==> src/rtl/seg_scan_ctrl.sv <==
// Scan controller for a common-anode multi-digit 7-segment display: blank gap, then drive, per digit.
// Optional feature macro LEADING_ZERO_BLANK_EN keeps anodes of leading-zero digits (k>0) dark.
module seg_scan_ctrl #(
    parameter int NUM_DIGITS = 4,
    parameter int DWELL_CYC  = 100000,
    parameter int BLANK_CYC  = 1000
) (
    input  logic                    i_clk,
    input  logic                    i_rst_n,
    input  logic                    i_enable,
    input  logic [4*NUM_DIGITS-1:0] i_digits_in,
    input  logic                    i_load,
    output logic                    o_load_ack,
    output logic [3:0]              o_disp_val,
    output logic [NUM_DIGITS-1:0]   o_an_n,
    output logic                    o_frame_tick
);

    localparam int IW = (NUM_DIGITS > 1) ? $clog2(NUM_DIGITS) : 1;
    localparam int DW = (DWELL_CYC > 1) ? $clog2(DWELL_CYC) : 1;
    localparam int BW = (BLANK_CYC > 1) ? $clog2(BLANK_CYC) : 1;
    localparam int VW = 4 * NUM_DIGITS;
    localparam logic [IW-1:0] LAST_IDX   = IW'(NUM_DIGITS - 1);
    localparam logic [DW-1:0] LAST_DWELL = DW'(DWELL_CYC - 1);
    localparam logic [BW-1:0] LAST_BLANK = BW'(BLANK_CYC - 1);

    typedef enum logic [1:0] {
        S_IDLE  = 2'd0,
        S_BLANK = 2'd1,
        S_DRIVE = 2'd2
    } state_t;

    state_t                r_state;
    logic [IW-1:0]         r_idx;
    logic [DW-1:0]         r_dwell_cnt;
    logic [BW-1:0]         r_blank_cnt;
    logic [VW-1:0]         r_active;
    logic [VW-1:0]         r_pending;
    logic                  r_pend_flag;
    logic                  r_load_ack;
    logic                  r_frame_tick;
    logic [3:0]            r_disp_val;
    logic [NUM_DIGITS-1:0] r_an_n;

    logic [IW-1:0]         w_idx_inc;
    logic [3:0]            w_cur_nib;
    logic [3:0]            w_next_nib;
    logic [NUM_DIGITS-1:0] w_sel_an;
    logic [VW-1:0]         w_commit_val;
    logic                  w_dark;

    assign w_idx_inc    = r_idx + IW'(1);
    assign w_cur_nib    = r_active[{r_idx, 2'b00} +: 4];
    assign w_next_nib   = r_active[{w_idx_inc, 2'b00} +: 4];
    assign w_sel_an     = ~(NUM_DIGITS'(1) << r_idx);
    // A load on the boundary cycle is newer than anything already pending.
    assign w_commit_val = i_load ? i_digits_in : r_pending;

`ifdef LEADING_ZERO_BLANK_EN
    assign w_dark = (r_idx != '0) && ((r_active >> {r_idx, 2'b00}) == '0);
`else
    assign w_dark = 1'b0;
`endif

    always_ff @(posedge i_clk or negedge i_rst_n) begin
        if (!i_rst_n) begin
            r_state      <= S_IDLE;
            r_idx        <= '0;
            r_dwell_cnt  <= '0;
            r_blank_cnt  <= '0;
            r_active     <= '0;
            r_pending    <= '0;
            r_pend_flag  <= 1'b0;
            r_load_ack   <= 1'b0;
            r_frame_tick <= 1'b0;
            r_disp_val   <= 4'h0;
            r_an_n       <= '1;
        end else begin
            r_frame_tick <= 1'b0;
            r_load_ack   <= 1'b0;
            if (i_load) begin
                r_pending   <= i_digits_in;
                r_pend_flag <= 1'b1;
            end
            if (!i_enable || (r_state == S_IDLE)) begin
                // Dark display; a scan always (re)starts at the blank gap of digit 0.
                r_state     <= i_enable ? S_BLANK : S_IDLE;
                r_idx       <= '0;
                r_dwell_cnt <= '0;
                r_blank_cnt <= '0;
                r_an_n      <= '1;
                if ((r_state == S_IDLE) && i_load) begin
                    r_active    <= i_digits_in;
                    r_pend_flag <= 1'b0;
                    r_load_ack  <= 1'b1;
                    r_disp_val  <= i_digits_in[3:0];
                end else begin
                    r_disp_val <= r_active[3:0];
                end
            end else begin
                case (r_state)
                    S_BLANK: begin
                        r_disp_val <= w_cur_nib;
                        if (r_blank_cnt == LAST_BLANK) begin
                            r_state     <= S_DRIVE;
                            r_dwell_cnt <= '0;
                            r_an_n      <= w_dark ? '1 : w_sel_an;
                        end else begin
                            r_blank_cnt <= r_blank_cnt + BW'(1);
                        end
                    end
                    S_DRIVE: begin
                        if (r_dwell_cnt == LAST_DWELL) begin
                            r_state     <= S_BLANK;
                            r_blank_cnt <= '0;
                            r_an_n      <= '1;
                            if (r_idx == LAST_IDX) begin
                                // Frame boundary: the only point where a running scan swaps values.
                                r_idx        <= '0;
                                r_frame_tick <= 1'b1;
                                if (i_load || r_pend_flag) begin
                                    r_active    <= w_commit_val;
                                    r_pend_flag <= 1'b0;
                                    r_load_ack  <= 1'b1;
                                    r_disp_val  <= w_commit_val[3:0];
                                end else begin
                                    r_disp_val <= r_active[3:0];
                                end
                            end else begin
                                r_idx      <= w_idx_inc;
                                r_disp_val <= w_next_nib;
                            end
                        end else begin
                            r_dwell_cnt <= r_dwell_cnt + DW'(1);
                        end
                    end
                    default: r_state <= S_IDLE;
                endcase
            end
        end
    end

    assign o_load_ack   = r_load_ack;
    assign o_frame_tick = r_frame_tick;
    assign o_disp_val   = r_disp_val;
    assign o_an_n       = r_an_n;

endmodule
==> config.mk <==
export PLATFORM = asap7
export DESIGN_NAME = seg_scan_ctrl
export DESIGN_NICKNAME = d
export VERILOG_FILES = /design/src/rtl/seg_scan_ctrl.sv
export SDC_FILE = /design/constraint.sdc
export NUM_CORES = 1
export LEC_CHECK = 0
export BUFFER_PORTS_ARGS = -buffer_cell BUFx2_ASAP7_75t_R
export CAP_MARGIN = 25
export CORE_MARGIN = 1
export CORE_UTILIZATION = 45
export CORNER = BC
export CTS_BUF_LIST = BUFx4_ASAP7_75t_R
export DETAILED_ROUTE_END_ITERATION = 6
export GPL_TIMING_DRIVEN = 0
export PLACE_DENSITY = 0.75
export SETUP_SLACK_MARGIN = 30.0
export SLEW_MARGIN = 40
export SYNTH_ARGS = -nofsm -noshare
export SYNTH_HDL_FRONTEND = slang
export SYNTH_SLANG_ARGS = --single-unit
export TNS_END_PERCENT = 100
==> constraint.sdc <==
# times in ps, capacitances in fF
create_clock -name i_clk -period 250 [get_ports i_clk]
set_input_delay 50 -clock i_clk [delete_from_list [all_inputs] [get_ports i_clk]]
set_output_delay 50 -clock i_clk [all_outputs]
set_load 1 [all_outputs]
==> impl_metrics.env, run 1 <==
export IMPL_status="complete, but fails checks"
export IMPL_failed_checks="setup timing"
export IMPL_clock_latency_ps=48
export IMPL_grt_max_degree=37
export IMPL_fin_nets=611
export IMPL_critPathKind="flop to flop"
export IMPL_period_share=1.03
export IMPL_yosys_register_bits=74
export IMPL_syn_avg_cell_area_sq_um=0.143
export IMPL_slowest_stage="DFFASRHQNx1"
export IMPL_crit_end="r_active[9]"
export IMPL_synth_compound_area_share=0.265
export IMPL_grt_pass1_wl_um=2110
export IMPL_ir_worst_vdd_uv=4190
export IMPL_path_max_fanout=5
export IMPL_synth_comb_area_leader="compound AO/OA/AOI/OAI gates"
export IMPL_wirelength_um=1320
export IMPL_fin_util=0.568
export IMPL_yosys_area_top_type="DFFASRHQNx1"
export IMPL_cts_made_buffers=9
export IMPL_worstPathArrival_ps=293
export IMPL_async_reset_ff_frac=1.00
export IMPL_skew_ps=3.08
export IMPL_ys_types=36
export IMPL_wl_m2_um=464
export IMPL_synth_area_leaders="DFFASRHQNx1 46%, AO21x1 5.5%, OA211x2 4.7%"
export IMPL_end_kind="flop"
export IMPL_syn2layout_area_growth_pct=24.8
export IMPL_clk_pin_slew_ps=18
export IMPL_path_delay_family="simple AND/OR/NAND/NOR gates"
export IMPL_worstRegToRegCells=8
export IMPL_gp_congestion=0.591
export IMPL_dp_slack_ps=-30.8
export IMPL_worstMarginPinSlew_ps=69.8
export IMPL_die_w_um=13.7
export IMPL_cap_violations=0
export IMPL_crit_chain="OR5x1, OR5x1, OR4x1, AO21x2, BUFx6f, BUFx12f, NAND2x1, OA21x2"
export IMPL_dpl_cell_count=621
export IMPL_synth_common_cells="74 x DFFASRHQNx1, 39 x AO21x1, 36 x INVx1"
export IMPL_final_area_sq_um=76.9
export IMPL_placed_area_sq_um=70.4
export IMPL_max_freq_ghz=3.88
export IMPL_drive_above_1_share=0.388
export IMPL_vias=4750
export IMPL_slowest_delay_ps=45
export IMPL_setup_slack_ps=-7.95
export IMPL_synthFlopType="DFFASRHQNx1"
export IMPL_leakage_nw=43.4
export IMPL_cts_htree_levels=3
export IMPL_crit_top_cell="OR5x1"
export IMPL_grt_setup_unrepaired="true"
export IMPL_num_rows=43
export IMPL_relSlewSlack=0.782
export IMPL_synth_cells=431
export IMPL_critPathRequiredTime_ps=285
export IMPL_cts_sinks=74
export IMPL_synth_simple_area_share=0.221
export IMPL_finalPower_mw=1.07
export IMPL_fin_cells=682
export IMPL_r2r_start="r_dwell_cnt[1]"
export IMPL_period_needed_ps=258
export IMPL_drt_iter0_drc=117
export IMPL_hold_class="primary input to async pin"
export IMPL_clockBufferDepth=2
export IMPL_post_route_drc_count=0
export IMPL_track_usage=0.0861
export IMPL_dr_wl_m4_um=96
export IMPL_die_area_sq_um=188
export IMPL_synth_xor_area_frac=0.00520
export IMPL_drt_pass1_iterations=4
export IMPL_route_m3_wl_um=717
export IMPL_synth_top_cell_area_share=0.455
export IMPL_core_area_sq_um=135
export IMPL_grt_pass1_vias=4415
export IMPL_wl_per_cell_um=1.93
export IMPL_seq_area_frac_synth=0.455
export IMPL_hold_violations=0
export IMPL_r2r_end="r_active[9]"
export IMPL_crit_cells=8
export IMPL_ys_warn_count=1
export IMPL_critPathBufInv=2
export IMPL_p_per_area_nw_per_um2=13900
export IMPL_timing_final_max_slew_violations=0
export IMPL_gr_total_overflow=0
export IMPL_ff2ff_setup_slack_ps=-8
export IMPL_portBuffers=29
export IMPL_finalSetupViolCount=21
export IMPL_netlist_area_sq_um=61.6
export IMPL_routed_via_density=6.96
export IMPL_cts_tree="done"
export IMPL_dpl_hpwl_um=917
export IMPL_yosysMostFrequentCell="DFFASRHQNx1"
export IMPL_synth_adder_area_share=0
export IMPL_diodes=0
export IMPL_startpoint="r_dwell_cnt[1]"
export IMPL_cts_root_buf="BUFx4"
export IMPL_initial_utilization=0.455
export IMPL_antenna_left=0
export IMPL_ios=30
export IMPL_die_y_um=13.7
export IMPL_start_kind="flop"
-- routing by layer --
metal  vias up  part of all wire  GRT usage
M7           -                 0          0
M6           0                 0          0
M5           2             0.030     0.0306
M4          44             0.073     0.0198
M3         276              0.54      0.189
M2        2661              0.35      0.178
M1        1767                 -          -
-- worst min path at each step --
stage,from,end,slack (ps),cells after the start
2_1_floorplan,i_rst_n,o_an_n[0],24,0
3_3_place_gp,o_an_n[2],o_an_n[2],40,1
3_5_place_dp,o_an_n[0],o_an_n[0],40,1
4_1_cts,i_rst_n,r_dwell_cnt[0],4,2
5_1_grt,i_rst_n,r_dwell_cnt[0],2,2
6_report,i_rst_n,r_dwell_cnt[0],6,2
-- registers in the layout, summed over array words and instances, names as in the netlist --
name and flops:
o_an_n 4, o_disp_val 4, o_frame_tick 1, o_load_ack 1
r_active 16, r_blank_cnt 10, r_dwell_cnt 17, r_idx 2
r_pend_flag 1, r_pending 16, r_state 2
-- layout by cell type, fill, tap and decap left out, types with 2 or more instances in the layout --
master,Yosys,routed
OR5x1,4,4
AO32x1,2,2
AND2x4,0,2
AO21x2,5,7
AND4x1,4,4
AND5x1,3,3
NAND2x2,1,4
NOR2x1,19,18
AND3x1,13,13
AOI211x1,3,3
INVx1,36,36
OA21x2,27,27
OA211x2,25,25
OR4x1,12,11
BUFx16f,0,2
AOI21x1,13,13
BUFx4,0,10
OR3x1,14,14
AO221x1,3,3
OR4x2,1,2
BUFx2,18,43
INVx3,0,2
NOR3x1,2,2
BUFx3,2,35
INVx2,1,4
OR2x2,15,15
DFFASRHQNx1,74,74
NAND2x1,32,29
XNOR2x2,2,2
BUFx6f,1,15
OA22x2,4,4
AO21x1,39,37
OAI21x1,20,20
AND2x2,27,25
AOI22x1,4,4
TIEHIx1,1,74
-- power breakdown --
group / switching [mW] / internal, mW / total [mW]
registers: 0.0406 / 0.408 / 0.448
clock network: 0.161 / 0.106 / 0.266
logic: 0.162 / 0.189 / 0.351
-- cells by family after synthesis --
kind of cell,Yosys count
AO/OA/AOI/OAI,148
flip-flops,74
other,1
XOR/XNOR,2
buffers and inverters,58
AND/OR/NAND/NOR,148
-- final cells by class --
type	instances	area [sq um]
flip-flops and latches	74	28.1
fillers	683	58.5
well taps	86	2.51
repair buffers	76	7.42
clock buffers	10	1.02
multi-input cells	298	30.7
inverters	37	1.63
tie cells	74	3.24
plain buffers	21	1.98
clock inverters	6	0.408
-- stage by stage --
step                      hold WS, ps  TNS [ps]
after global routing             2.41      -206
after detailed placement         39.6      -640
after CTS                        4.24     -33.2
after global placement           39.9      -571
after floorplan                  24.2     -98.6
final                            6.07     -73.5
-- repair_timing --
item / CTS / global route
pin swaps: 23 / 15
hold buffers: 1 / 0
endpoints found under the setup margin: 54 / 54
hold endpoints to repair: 3 / 0
gates resized for setup: 18 / 8
setup buffers: 33 / 8
gates cloned: 3 / 0
No activity file was read; power rests on OpenSTA's default activity.
==> inputs of run 2 (changes only) <==
ABC_AREA = 1   (was default)
CELL_PAD_IN_SITES_DETAIL_PLACEMENT = 1   (was default)
CELL_PAD_IN_SITES_GLOBAL_PLACEMENT = 1   (was default)
PLACE_DENSITY = 0.88   (was 0.75)
REMOVE_ABC_BUFFERS = 1   (was default)
==> run 2 against run 1 <==
Compared with the run above: clock skew up 0.48 ps; wire length increased by 33%; final cell count is 25% higher; setup slack improved by 42 ps; critical path depth is 2 higher; synthesized area rose by 27%; the run now ends clean; synthesized cell count increased by 38%; via count up 19%.
==> impl_metrics.env, run 2 <==
export IMPL_synthFlopType="DFFASRHQNx1"
export IMPL_drive_above_1_share=0.260
export IMPL_swShare=0.412
export IMPL_pwr_share_comb=0.372
export IMPL_syn_avg_cell_area_sq_um=0.131
export IMPL_finalSetupViolCount=0
export IMPL_largest_reg_flops=17
export IMPL_period_share=0.862
export IMPL_drt_pass1_iterations=4
export IMPL_netlist_area_sq_um=78.1
export IMPL_finalPower_mw=1.13
export IMPL_routed_via_density=6.62
export IMPL_gp_congestion=0.581
export IMPL_r2r_start="r_dwell_cnt[1]"
export IMPL_setup_slack_ps=34.4
export IMPL_core_area_sq_um=170
export IMPL_p_int_uw=665
export IMPL_worstPathArrival_ps=248
export IMPL_end_kind="flop"
export IMPL_wl_per_cell_um=2.06
export IMPL_dpl_hpwl_um=1150
export IMPL_grt_pass1_vias=5459
export IMPL_dp_slack_ps=-137
export IMPL_die_y_um=15.2
export IMPL_synth_area_leaders="DFFASRHQNx1 36%, NAND2x1 9.7%, OAI21x1 9.0%"
export IMPL_vias=5650
export IMPL_drt_iter0_drc=103
export IMPL_yosys_area_top_type="DFFASRHQNx1"
export IMPL_track_usage=0.0908
export IMPL_ir_worst_vdd_uv=4020
export IMPL_pwr_share_clk=0.242
export IMPL_cts_htree_levels=3
export IMPL_antenna_left=0
export IMPL_p_per_area_nw_per_um2=12200
export IMPL_yosysMostFrequentCell="NAND2x1"
export IMPL_leakage_nw=51.1
export IMPL_cts_made_buffers=9
export IMPL_num_rows=48
export IMPL_seq_area_frac_synth=0.359
export IMPL_period_needed_ps=216
export IMPL_cts_tree="done"
export IMPL_synth_common_cells="87 x NAND2x1, 74 x DFFASRHQNx1, 71 x INVx1"
export IMPL_critPathKind="flop to flop"
export IMPL_portBuffers=29
export IMPL_diodes=0
export IMPL_clock_latency_ps=48
export IMPL_start_kind="flop"
export IMPL_hold_violations=0
export IMPL_top_register="r_dwell_cnt"
export IMPL_clk_pin_slew_ps=19
export IMPL_hold_slack_ps=7.05
export IMPL_layout_common_cells="86 x NAND2x1, 74 x DFFASRHQNx1, 74 x TIEHIx1"
export IMPL_synth_top_cell_area_share=0.359
export IMPL_startpoint="r_dwell_cnt[1]"
export IMPL_skew_ps=3.56
export IMPL_ios=30
export IMPL_ys_warn_count=1
export IMPL_timing_final_max_slew_violations=0
export IMPL_ys_types=35
export IMPL_fin_nets=774
export IMPL_synth_cells=595
export IMPL_clockBufferDepth=2
export IMPL_wirelength_um=1760
export IMPL_die_w_um=15.2
export IMPL_relSlewSlack=0.707
export IMPL_path_max_fanout=6
export IMPL_die_area_sq_um=230
export IMPL_max_freq_ghz=4.64
export IMPL_fin_setup_tns_ps=0
export IMPL_reg_largest_list="r_dwell_cnt: 17 flops, r_active: 16 flops, r_pending: 16 flops"
export IMPL_cts_sinks=74
export IMPL_grt_max_degree=35
export IMPL_yosys_register_bits=74
export IMPL_p_switching_uw=466
export IMPL_grt_setup_unrepaired="false"
export IMPL_mostFrequentLayoutCell="NAND2x1"
export IMPL_hold_class="primary input to async pin"
export IMPL_worstMarginPinSlew_ps=93.8
export IMPL_syn2layout_area_growth_pct=19.0
export IMPL_grt_pass1_wl_um=2690
export IMPL_gr_total_overflow=0
export IMPL_status="completed"
export IMPL_nFillCells=1219
export IMPL_cts_root_buf="BUFx4"
export IMPL_critPathRequiredTime_ps=283
export IMPL_cap_violations=0
export IMPL_async_reset_ff_frac=1.00
export IMPL_initial_utilization=0.459
export IMPL_post_route_drc_count=0
export IMPL_fin_util=0.547
export IMPL_sequentialPowerShare=0.386
==> run 2: cell count changes after synthesis, sizes merged, moves of 25 or more <==
cell,previous run,this run
NOR2,19,69
INV,37,78
NAND2,33,98
NAND3,0,34
OAI21,20,60
OA211,25,0
==> run 2: cell families after synthesis <==
| group | after synthesis | synth area share |
|---|---|---|
| DFF | 74 | 0.359 |
| other | 1 | 0.000560 |
| xor gates and xnor gates | 6 | 0.0123 |
| AOI/OAI and AO/OA | 162 | 0.225 |
| buffers and inverters | 108 | 0.0819 |
| and+or+nand+nor | 244 | 0.321 |
==> run 2: metrics by stage <==
step,cell area (sq um),instances
finish,93.0,854
global route,93.0,854
CTS,89.4,816
detailed placement,84.8,770
global placement,83.4,763
floorplan,78.5,638
==> run 2: cell type report <==
class                           count  area (sq um)  area share
Timing Repair Buffer              104          9.75       0.105
Sequential cell                    74          28.1       0.302
Tie cell                           74          3.24      0.0348
Inverter                           78          3.65      0.0392
Clock inverter                      5         0.379     0.00408
Tap cell                           96          2.80      0.0301
Multi-Input combinational cell    413          44.1       0.474
Clock buffer                       10          1.02      0.0110
==> run 2: power groups by stage <==
stage                     Sequential, mW  Combinational [mW]  Clock, mW
after floorplan                    0.442               0.304          0
after global placement             0.447               0.364          0
after detailed placement           0.448               0.385          0
after CTS                          0.437               0.405      0.276
after global routing               0.439               0.442      0.292
final                              0.437               0.420      0.273
==> run 2: critical path: stages (launching register included) <==
cell and delay (ps):
DFFASRHQNx1 51, NOR2x2 19, NAND2x2 19, BUFx6f 17
NOR2x2 14, NAND2x1 16, INVx1 15, NAND2x1 14
AND2x2 16, NAND2x1 7, OAI21x1 9
==> run 2: final timing paths <==
check                           slack, ps  cells after the start              end
worst min-delay path                    7                      1   r_blank_cnt[2]
worst max register to register         34                     10  r_dwell_cnt[10]
worst max-delay path                   34                     10  r_dwell_cnt[10]
worst min register to register         45                      3        o_an_n[3]
max in group asynchronous             191                      2        o_an_n[3]
min in group i_clk                     14                      2    r_pending[15]
==> run 2: repair_timing <==
item	CTS	global route
endpoints found under the setup margin	55	51
hold buffers	0	0
cloned	1	0
pin swaps	7	5
setup buffers	30	38
resized for setup	10	4
==> run 2: layer usage <==
| layer | vias to the layer above | routed length, um | GRT usage |
|---|---|---|---|
| M1 | 2154 | - | - |
| M2 | 3207 | 606 | 0.192 |
| M3 | 251 | 989 | 0.202 |
| M4 | 38 | 119 | 0.0188 |
| M5 | 0 | 40 | 0.0257 |
| M6 | 0 | 0 | 0 |
| M7 | - | 0 | 0 |
==> inputs of run 3 (changes only) <==
CTS_BUF_LIST = BUFx8_ASAP7_75t_R   (was BUFx4_ASAP7_75t_R)
GPL_ROUTABILITY_DRIVEN = 0   (was default)
clock period = 190 ps   (was 250 ps; I/O delays follow)
==> run 3 against run 2 <==
Compared with the run above: the flow now finishes with violations (setup timing); first-iteration DRC count is 21% higher; sequential power is 32% higher; setup slack worse by 50 ps; critical path depth is 1 lower; largest cell class unchanged; utilization is 3.3 points higher; clock skew is 0.78 ps lower; sequential share of layout area is 1.7 points lower; register-to-register slack worse by 50 ps; fmax is 4.8% higher; clock power is 68% higher; flip-flop and latch count stayed put; combinational power is 43% higher.
==> impl_metrics.env, run 3 (synthesized netlist as in run 2, its figures left out) <==
export IMPL_ff2ff_setup_slack_ps=-16
export IMPL_p_int_uw=990
export IMPL_drt_iter0_drc=125
export IMPL_period_needed_ps=206
export IMPL_m3_usage=0.259
export IMPL_critPathRequiredTime_ps=217
export IMPL_cts_htree_levels=3
export IMPL_p_switching_uw=644
export IMPL_finalPower_mw=1.63
export IMPL_m2_usage=0.214
export IMPL_track_usage=0.108
export IMPL_diodes=0
export IMPL_die_w_um=15.2
export IMPL_grt_pass1_wl_um=3110
export IMPL_start_kind="flop"
export IMPL_grt_pass1_vias=5893
export IMPL_critPathKind="flop to flop"
export IMPL_failed_checks="setup timing"
export IMPL_use_m4=0.0176
export IMPL_syn2layout_area_growth_pct=26.1
export IMPL_top_register="r_dwell_cnt"
export IMPL_wirelength_um=2020
export IMPL_vias=5973
export IMPL_cts_sinks=74
export IMPL_antenna_left=0
export IMPL_die_y_um=15.2
export IMPL_drive_above_1_share=0.305
export IMPL_cts_made_buffers=9
export IMPL_max_freq_ghz=4.86
export IMPL_path_max_fanout=6
export IMPL_cts_root_buf="BUFx8"
export IMPL_core_area_sq_um=170
export IMPL_fin_cells=879
export IMPL_mostFrequentLayoutCell="NAND2x1"
export IMPL_reg_largest_list="r_dwell_cnt: 17 flops, r_active: 16 flops, r_pending: 16 flops"
export IMPL_dp_slack_ps=-193
export IMPL_drt_pass1_iterations=4
export IMPL_ios=30
export IMPL_grt_setup_unrepaired="true"
export IMPL_hold_violations=0
export IMPL_cts_hold_buf=0
export IMPL_swShare=0.394
export IMPL_routed_via_density=6.80
export IMPL_period_share=1.08
export IMPL_cap_violations=0
export IMPL_ir_worst_vdd_uv=5220
export IMPL_gr_total_overflow=0
export IMPL_skew_ps=2.78
export IMPL_p_per_area_nw_per_um2=16600
export IMPL_crit_top_cell="OAI21x1"
export IMPL_finalSetupViolCount=54
export IMPL_num_rows=48
export IMPL_slowest_stage="DFFASRHQNx1"
export IMPL_post_route_drc_count=0
export IMPL_portBuffers=29
export IMPL_clock_latency_ps=41
export IMPL_crit_chain="INVx2, NAND3x1, NOR2x1, NAND3x2, OAI21x1, BUFx6f, INVx6, OAI21x1, NAND2x1"
export IMPL_pwr_share_clk=0.281
export IMPL_status="complete, but fails checks"
export IMPL_relSlewSlack=0.742
export IMPL_clockBufferDepth=2
export IMPL_hold_class="primary input to async pin"
export IMPL_slowest_delay_ps=48
export IMPL_sequentialPowerShare=0.352
export IMPL_fin_nets=799
export IMPL_pwr_share_comb=0.366
export IMPL_leakage_nw=58.4
export IMPL_cts_tree="done"
export IMPL_initial_utilization=0.459
export IMPL_wl_per_cell_um=2.30
export IMPL_dpl_hpwl_um=1150
export IMPL_worstPathArrival_ps=233
export IMPL_die_area_sq_um=230
export IMPL_timing_final_max_slew_violations=0
export IMPL_busiest_layer="M3"
export IMPL_clk_pin_slew_ps=12
export IMPL_dpl_cell_count=770
export IMPL_final_area_sq_um=98.5
export IMPL_setup_slack_ps=-15.8
export IMPL_end_kind="flop"
export IMPL_grt_max_degree=35
export IMPL_worstMarginPinSlew_ps=82.5
export IMPL_layout_common_cells="78 x NAND2x1, 74 x DFFASRHQNx1, 74 x TIEHIx1"
export IMPL_largest_reg_flops=17
export IMPL_placed_area_sq_um=84.8
## run 3: what timing repair did
item,CTS,global route
setup buffers,76,13
pin swaps,30,21
endpoints found under the hold margin,0,0
gates cloned,5,0
gates resized for setup,54,15
setup endpoints to repair,58,58
## run 3: worst max-delay path, delay by kind of cell (launching register included)
kind	cells	cell delay (ps)
and+or+nand+nor	4	63
DFF	1	48
buffers and inverters	3	47
AOI/OAI and AO/OA	2	29
## run 3: final timing paths
| kind | start | to | cells after the start |
|---|---|---|---|
| worst max-delay path | r_dwell_cnt[16] | o_an_n[2] | 9 |
| worst min-delay path | i_rst_n | r_blank_cnt[2] | 1 |
| worst max register to register | r_dwell_cnt[16] | o_an_n[2] | 9 |
| worst min register to register | o_an_n[3] | o_an_n[3] | 3 |
| max in group asynchronous | i_rst_n | r_active[15] | 2 |
| min in group i_clk | i_digits_in[15] | r_pending[15] | 2 |
## run 3: area by class of cell
cell class,count,area (sq um)
Fill cell,1218,71.5
Multi-Input combinational cell,413,45.4
Timing Repair Buffer,128,13.1
Timing Repair inverter,1,0.117
Sequential cell,74,28.1
Tap cell,96,2.80
Tie cell,74,3.24
Clock inverter,6,0.423
Clock buffer,9,1.57
Inverter,78,3.81
## run 3: layer usage
metal | routed length (um) | vias up
M6 | 0 | 0
M4 | 132 | 43
M7 | 0 | -
M2 | 665 | 3428
M1 | - | 2202
M3 | 1170 | 300
M5 | 53 | 0
## run 3: stage by stage
step                 util  hold slack (ps)  TNS, ps
finish              0.579             2.11     -642
floorplan               -             12.2    -4099
CTS                 0.568             1.04     -290
detailed placement  0.499             42.4    -5698
global route        0.579            0.902     -870
global placement    0.490             40.3    -6130
## run 3: power by group through the flow
stage               combinational, mW  clock (mW)  sequential (mW)
floorplan                       0.400           0            0.582
global placement                0.479           0            0.588
detailed placement              0.506           0            0.589
CTS                             0.579       0.461            0.574
global route                    0.625       0.484            0.579
finish                          0.599       0.460            0.576
